File: config.mk
export PLATFORM = asap7
export DESIGN_NAME = mem_arbiter_rr
export DESIGN_NICKNAME = d
export VERILOG_FILES = /design/src/rtl/mem_arb_pkg.sv /design/src/rtl/rr_picker.sv /design/src/rtl/mem_arbiter_rr.sv
export SDC_FILE = /design/constraint.sdc
export NUM_CORES = 1
export LEC_CHECK = 0
export BUFFER_PORTS_ARGS = -buffer_cell BUFx4_ASAP7_75t_R
export CAP_MARGIN = 25
export CORE_UTILIZATION = 25
export CORNER = WC
export DETAILED_ROUTE_END_ITERATION = 16
export MAX_ROUTING_LAYER = M5
export PLACE_DENSITY = 0.47
export SLEW_MARGIN = 20
export SYNTH_ARGS = -nofsm -noshare
export SYNTH_HDL_FRONTEND = slang
export SYNTH_SLANG_ARGS = --single-unit
export TNS_END_PERCENT = 20
File: constraint.sdc
# times in ps, capacitances in fF
create_clock -name clk -period 430 [get_ports clk]
set_input_delay 21.5 -clock clk [delete_from_list [all_inputs] [get_ports clk]]
set_output_delay 21.5 -clock clk [all_outputs]
set_load 1 [all_outputs]
File: src/rtl/mem_arb_pkg.sv
// Shared types and default widths for the round-robin memory request arbiter.
package mem_arb_pkg;

    typedef enum logic [1:0] {IDLE, ISSUE, WAIT_RESP} arb_state_t;

    localparam int unsigned DEF_NUM_REQ = 2;
    localparam int unsigned DEF_ADDR_W  = 64;

endpackage

File: src/rtl/rr_picker.sv
// Combinational round-robin pick: rotate req so last+1 sits at bit 0, take the lowest set bit,
// rotate the one-hot back and recover its absolute index.
module rr_picker #(
    parameter int unsigned NUM_REQ = 2,
    parameter int unsigned IDX_W   = $clog2(NUM_REQ)
) (
    input  logic [NUM_REQ-1:0] req,
    input  logic [IDX_W-1:0]   last,
    output logic [NUM_REQ-1:0] winner,
    output logic [IDX_W-1:0]   winner_idx
);

    logic [IDX_W-1:0]   start;
    logic [NUM_REQ-1:0] rotated;
    logic [NUM_REQ-1:0] rot_oh;
    logic [IDX_W-1:0]   rot_idx;
    logic [IDX_W:0]     idx_sum;

    always_comb begin
        start   = (last >= IDX_W'(NUM_REQ - 1)) ? '0 : last + 1'b1;
        rotated = NUM_REQ'({req, req} >> start);
        // Isolate lowest set bit: x & -x
        rot_oh  = rotated & (~rotated + 1'b1);

        rot_idx = '0;
        for (int i = 0; i < NUM_REQ; i++) begin
            if (rot_oh[i]) begin
                rot_idx = IDX_W'(i);
            end
        end

        idx_sum = {1'b0, rot_idx} + {1'b0, start};
        if (idx_sum >= (IDX_W + 1)'(NUM_REQ)) begin
            idx_sum = idx_sum - (IDX_W + 1)'(NUM_REQ);
        end
        winner_idx = idx_sum[IDX_W-1:0];
        winner     = NUM_REQ'(({rot_oh, rot_oh} << start) >> NUM_REQ);
    end

endmodule

File: src/rtl/mem_arbiter_rr.sv
// Round-robin arbiter sharing one memory request channel among NUM_REQ cache clients.
// A grant is held for a whole transaction, from request handshake until its response returns.
module mem_arbiter_rr
    import mem_arb_pkg::*;
#(
    parameter int unsigned NUM_REQ = DEF_NUM_REQ,
    parameter int unsigned ADDR_W  = DEF_ADDR_W,
    parameter int unsigned ID_W    = $clog2(NUM_REQ)
) (
    input  logic                           clk,
    input  logic                           reset_n,
    input  logic [NUM_REQ-1:0]             req,
    input  logic [NUM_REQ-1:0][ADDR_W-1:0] req_addr,
    input  logic [NUM_REQ-1:0]             req_write,
    output logic [NUM_REQ-1:0]             grant,
    output logic [NUM_REQ-1:0]             done,
    output logic                           m_valid,
    input  logic                           m_ready,
    output logic [ADDR_W-1:0]              m_addr,
    output logic                           m_write,
    output logic [ID_W-1:0]                m_id,
    input  logic                           m_resp_valid
);

    arb_state_t         state;
    logic [ID_W-1:0]    last;
    logic [NUM_REQ-1:0] pick_oh;
    logic [ID_W-1:0]    pick_idx;

    rr_picker #(
        .NUM_REQ (NUM_REQ),
        .IDX_W   (ID_W)
    ) u_rr_picker (
        .req        (req),
        .last       (last),
        .winner     (pick_oh),
        .winner_idx (pick_idx)
    );

    always_ff @(posedge clk or negedge reset_n) begin
        if (!reset_n) begin
            state   <= IDLE;
            last    <= ID_W'(NUM_REQ - 1);
            grant   <= '0;
            done    <= '0;
            m_valid <= 1'b0;
            m_addr  <= '0;
            m_write <= 1'b0;
            m_id    <= '0;
        end else begin
            done <= '0;
            case (state)
                IDLE: begin
                    if (|req) begin
                        grant   <= pick_oh;
                        m_addr  <= req_addr[pick_idx];
                        m_write <= req_write[pick_idx];
                        m_id    <= pick_idx;
                        m_valid <= 1'b1;
                        state   <= ISSUE;
                    end
                end
                ISSUE: begin
                    // A response can't precede its own handshake, so m_resp_valid is ignored here
                    if (m_ready) begin
                        m_valid <= 1'b0;
                        state   <= WAIT_RESP;
                    end
                end
                WAIT_RESP: begin
                    if (m_resp_valid) begin
                        done  <= grant;
                        grant <= '0;
                        last  <= m_id;
                        state <= IDLE;
                    end
                end
                default: state <= IDLE;
            endcase
        end
    end

endmodule

* Word-level counts from Yosys, hierarchy flattened
Cells that the tools add are included.
W data, S select, Z words.
** Storage, ports and cells
- Input bits :: 136
- Register bits after elaboration :: 74
- Output and inout port bits :: 71
- Word-level logic and storage cells :: 51
** Cells by class
- Shift operators :: 2
- Eq/ne operators :: 5
- Add/subtract/negate cells :: 4
- Magnitude comparators :: 3
- Mux-type cells :: 18
- Bitwise logic cells :: 2
- Reductions and logical operators :: 9
** Operators with widths (number)
- $mux W64 :: 2
- $mux W2 :: 6
- $reduce_and A3 Y1 :: 3
- $mux W1 :: 7
- $ne A2 B2 Y1 const B :: 3
- $pmux W2 S3 :: 1
- $pmux W2 S2 :: 1
- $reduce_and A2 Y1 :: 2
- $reduce_bool A2 Y1 :: 2
- $shl A4 B1 Y4 :: 1
- $shr A4 B1 Y2 :: 1
- $add A1 B1 Y2 :: 1
- $add A2 B1 Y2 const B :: 1
- $and A2 B2 Y2 :: 1
- $eq A2 B1 Y1 const B :: 1
- $eq A2 B2 Y1 const B :: 1
- $ge A2 B2 Y1 const B :: 1
- $logic_not A2 Y1 :: 1
- $lt A1 B2 Y1 const B :: 1
- $not A2 Y2 :: 1
- $pmux W1 S2 :: 1
- $reduce_or A2 Y1 :: 1
- $add A1 B1 Y1 const B :: 1
- $ge A1 B1 Y1 const B :: 1
- $sub A1 B1 Y1 const B :: 1

* Logic depth before layout (Yosys ltp)
- Depth in word-level cells :: 12
- Mapped depth :: 7
- Depth with buffers taken out :: 4

* By module
From an unflattened synthesis, not the netlist that was laid out.
** Second synthesis, totals
- Cell total of the unflattened synthesis :: 465
- Area total of the unflattened synthesis :: 60.099 um2
** Modules (own cells, without submodules)
- mem_arbiter_rr :: seq. area each 28.052 um2, area an instance 59.647 um2, times used 1, cells each 460
- rr_picker :: seq. area each 0.000 um2, area an instance 0.452 um2, times used 1, cells each 5

* Least setup slack after synthesis
OpenSTA, ideal clock, no wires.
- Path kind :: register to register
- Start point :: reg state[0]
- End point :: reg m_addr[21]
- Clock period less this slack :: 392.8 ps
- Data required time :: 419.1 ps
- Library setup time :: 10.9 ps
- Stages on the path, launching flop included :: 8
- Buffers on the path :: 3
- Data arrival time :: 381.9 ps
- Path slack :: 37.2 ps
- Path through :: DFFASRHQNx1 -> AND2x4 -> OAI21x1 -> BUFx6f -> BUFx12f -> OR3x1 -> OA211x2 -> BUFx3
** Between the ends
- Cells in the longest elaborated chain, start to end :: 2
** Ends and longest elaborated chain
- start: declaration :: line mem_arbiter_rr.sv:25 : arb_state_t state;
- start signal: assignment :: line mem_arbiter_rr.sv:42 : state <= IDLE;
- start signal: assignment :: line mem_arbiter_rr.sv:60 : state <= ISSUE;
- start signal: assignment :: line mem_arbiter_rr.sv:67 : state <= WAIT_RESP;
- $logic_not A2 Y1 :: line mem_arbiter_rr.sv:52 : case (state)
- $reduce_and A2 Y1 (no source line)
- end signal: assignment :: line mem_arbiter_rr.sv:56 : m_addr <= req_addr[pick_idx];
- end: declaration :: line mem_arbiter_rr.sv:19 : output logic [ADDR_W-1:0] m_addr,
Every way passes these cells.
A chain may end at the register's enable or synchronous reset.

* Worst setup path in the final report
- Start point :: reg state[1]
- End point :: reg m_addr[42]
The elaborated chain is that of the path after synthesis.

==> flow_summary_export.csv <==
group,metric,value,unit
run_status,status,"finished clean",
route,wl_m2,663,µm
cts,clk_latency,92,ps
route,m3_length,743,µm
synth,synthCells,473,
synth,ys_ff_latch,74,
route,final_antenna_net_count,0,
setup_path,r2r_start,"state[1]$_DFFE_PN0P_",
grt,grt_usage,0.0843,
grt,grt_pass1_wl,2.61,mm
worst_hold_path,min_from,"m_ready",
layout,multiInputGateArea,21.5,µm²
timing,rsz0062_at_grt,"false",
timing,tightest_slew,200,ps
timing,hold_viol,0,
route,drt_drc_violations_left,0,
timing,setup_viol,0,
route,drt_wl_total,1.69,mm
setup_path,critPathMaxStageDelay,103,ps
die,num_rows,58,
die,pin_count,207,
pwr,ir_drop,2.91,mV
setup_path,cp.required,494,ps
synth,synthDistinctLibCells,21,
timing,fin_ws,37.8,ps
grt,grt_max_degree,70,
die,fp.dieArea,316,µm²
die,start_util,0.253,
pwr,p_switching,308,µW
cts,clkTransAtPathRegs,35,ps
route,dr_total_vias,5082,
pwr,p_sw_frac,0.329,
synth,yosys_most_used_dff,"DFFASRHQNx1",
cts,htree_levels,3,
timing,clock-skew-final,5.52,ps
setup_path,crit_type,"flip-flop to flip-flop",
cts,cts.sink_count,74,
setup_path,critPathSlowestCell,"DFFASRHQNx1",
die,core_area,246,µm²
route,first_pass_iters,3,
timing,max_slew_margin,0.376,
grt,overflow,0,
route,route.m4.wl,159,µm
setup_path,cp-start-kind,"flip-flop",
timing,slew_violations,0,
cts,cts_max_path_buffers,2,
placement,io_buffers,206,
die,die-width,17.8,µm
setup_path,crit_chain,"AND2x4, OAI21x1, BUFx6f, OR3x1, OA211x2",
placement,place.gp.congestion,0.562,
synth,yosys.area.top_type_share,0.451,
setup_path,crit_arrival,456,ps
timing,max_freq,2550,MHz
die,die_y,17.8,µm
pwr,p_total,935,µW
layout,fillers,1202,
synth,synth_top_cell_by_area,"DFFASRHQNx1",
synth,ys_warn_count,1,
grt,grt_pass1_vias,4885,
layout,regArea,28.1,µm²
worst_hold_path,hold_path_depth,5,
pwr,power_frac_seq,0.328,
cts,cts_tree,"built",
synth,synth.most_common_cell,"OR3x1",
setup_path,worst_r2r_endpoint,"m_addr[42]$_DFFE_PN0P_",
timing,min_period,392,ps
pwr,clock_power_share,0.111,
synth,seq_area_frac_synth,0.451,
setup_path,reg2reg_depth,5,
synth,synth.area.top_cells,"DFFASRHQNx1, OR3x1, OA211x2, BUFx3, INVx1",
cts,cts_made_buffers,9,
route,via_per_inst,6.33,
layout,syn_to_final_growth,35.2,%
pwr,power.density,11100,nW/µm²
synth,netlist_area,62.2,µm²
layout,antenna_cells,0,
synth,syn_area_per_cell,0.132,µm²
setup_path,end_kind,"flip-flop",
route,drtIter0Drc,132,
flow_run,cap_violations,0,
pwr,p_comb_frac,0.560,
synth,async_flop_share,1.00,
placement,hpwlAfterDp,1.21,mm
timing,fin_hold_ws,9.74,ps
pwr,intPower,626,µW
setup_path,r2r_setup_slack,38,ps
worst_hold_path,min_to,"state[0]$_DFFE_PN0P_",
setup_path,worstPathMaxFanout,69,
layout,fin_nets,818,
timing,period_share,0.912,
cts,root_buffer,"BUFx4",
timing,timing.setup.tns,0,ps
pwr,p_leak,835,nW
placement,place_ws,62.7,ps
synth,synthTopCellsByCount,"OR3x1, INVx1, DFFASRHQNx1, OA211x2, BUFx3",
layout,drive_gt1_frac,0.463,
route,wl_per_cell,2.10,µm
worst_hold_path,worstHoldPathType,"input pin to flip-flop",
metal layers:
layer  GRT usage  share of wire  vias to the layer above
M2         0.146           0.39                     2749
M3         0.115           0.44                      337
M6             -              0                        0
M7             -              0                        -
M5        0.0331          0.071                        0
M4        0.0265          0.094                      127
M1             -              -                     1869
worst max-delay path: cells and delay by family (launching register included):
family                 cells  cell delay (ps)
flip-flops                 1              103
AND/OR/NAND/NOR            2               97
AO/OA/AOI/OAI              2               57
buffers and inverters      1               54
final cells by class:
type	instances	share of cell area
Inverter	77	0.0402
Tie cell	74	0.0385
Tap cell	116	0.0402
Clock inverter	4	0.00364
Clock buffer	12	0.0159
Multi-Input combinational cell	220	0.256
Timing Repair Buffer	226	0.272
Sequential cell	74	0.333
cell usage in the layout (no fill, tap or decap):
master and instances:
INVx4 1, BUFx8 3, INVx3 3, BUFx6f 3, AND2x4 1, OA21x2 4, MAJx2 2, BUFx5 1
OR2x2 1, AO32x1 1, BUFx3 5, NAND2x1 3, OA211x2 67, INVx1 76, NOR2x1 2, OR3x1 132
INVx2 1, AO21x1 1, BUFx4 215, AOI21x1 1, DFFASRHQNx1 74, BUFx2 11, TIEHIx1 74, OAI21x1 2
AND3x1 3
cell families after synthesis:
kind of cell	count (synthesis)	synth area share
simple gates	142	0.201
other cells	1	0.000703
fa+ha+maj	2	0.00422
buf+inv	178	0.203
compound gates	76	0.141
flops	74	0.451
flip-flops by register name, indices dropped and copies added (netlist names):
signal / cells
m_addr: 64
done: 2
grant: 2
state: 2
last: 1
m_id: 1
m_valid: 1
m_write: 1
power groups by stage:
stage | Sequential [mW] | Combinational (mW) | Clock (mW)
detailed placement | 0.312 | 0.526 | 0
global placement | 0.313 | 0.524 | 0
CTS | 0.307 | 0.530 | 0.108
floorplan | 0.312 | 0.486 | 0
global route | 0.310 | 0.554 | 0.114
finish | 0.307 | 0.523 | 0.104
per-stage QoR:
step,util,instances,instance area (µm²)
floorplan,-,546,65.4
global placement,0.332,778,81.7
detailed placement,0.332,778,81.7
CTS,0.342,803,84.1
global route,0.342,803,84.1
finish,0.342,803,84.1
what timing repair did:
item	CTS	global route
hold endpoints to repair	53	0
hold buffers	9	0
setup buffers	0	0
worst max-delay path by stage:
stage	end	cells after the start	start	slack (ps)
2_1_floorplan	m_addr[21]$_DFFE_PN0P_	7	state[0]$_DFFE_PN0P_	37
3_3_place_gp	m_addr[7]$_DFFE_PN0P_	4	last$_DFFE_PN1P_	65
3_5_place_dp	m_addr[42]$_DFFE_PN0P_	4	last$_DFFE_PN1P_	63
4_1_cts	m_addr[42]$_DFFE_PN0P_	4	last$_DFFE_PN1P_	57
5_1_grt	m_addr[42]$_DFFE_PN0P_	4	last$_DFFE_PN1P_	37
6_report	m_addr[42]$_DFFE_PN0P_	5	state[1]$_DFFE_PN0P_	38
(Power assumes the default switching activity.)
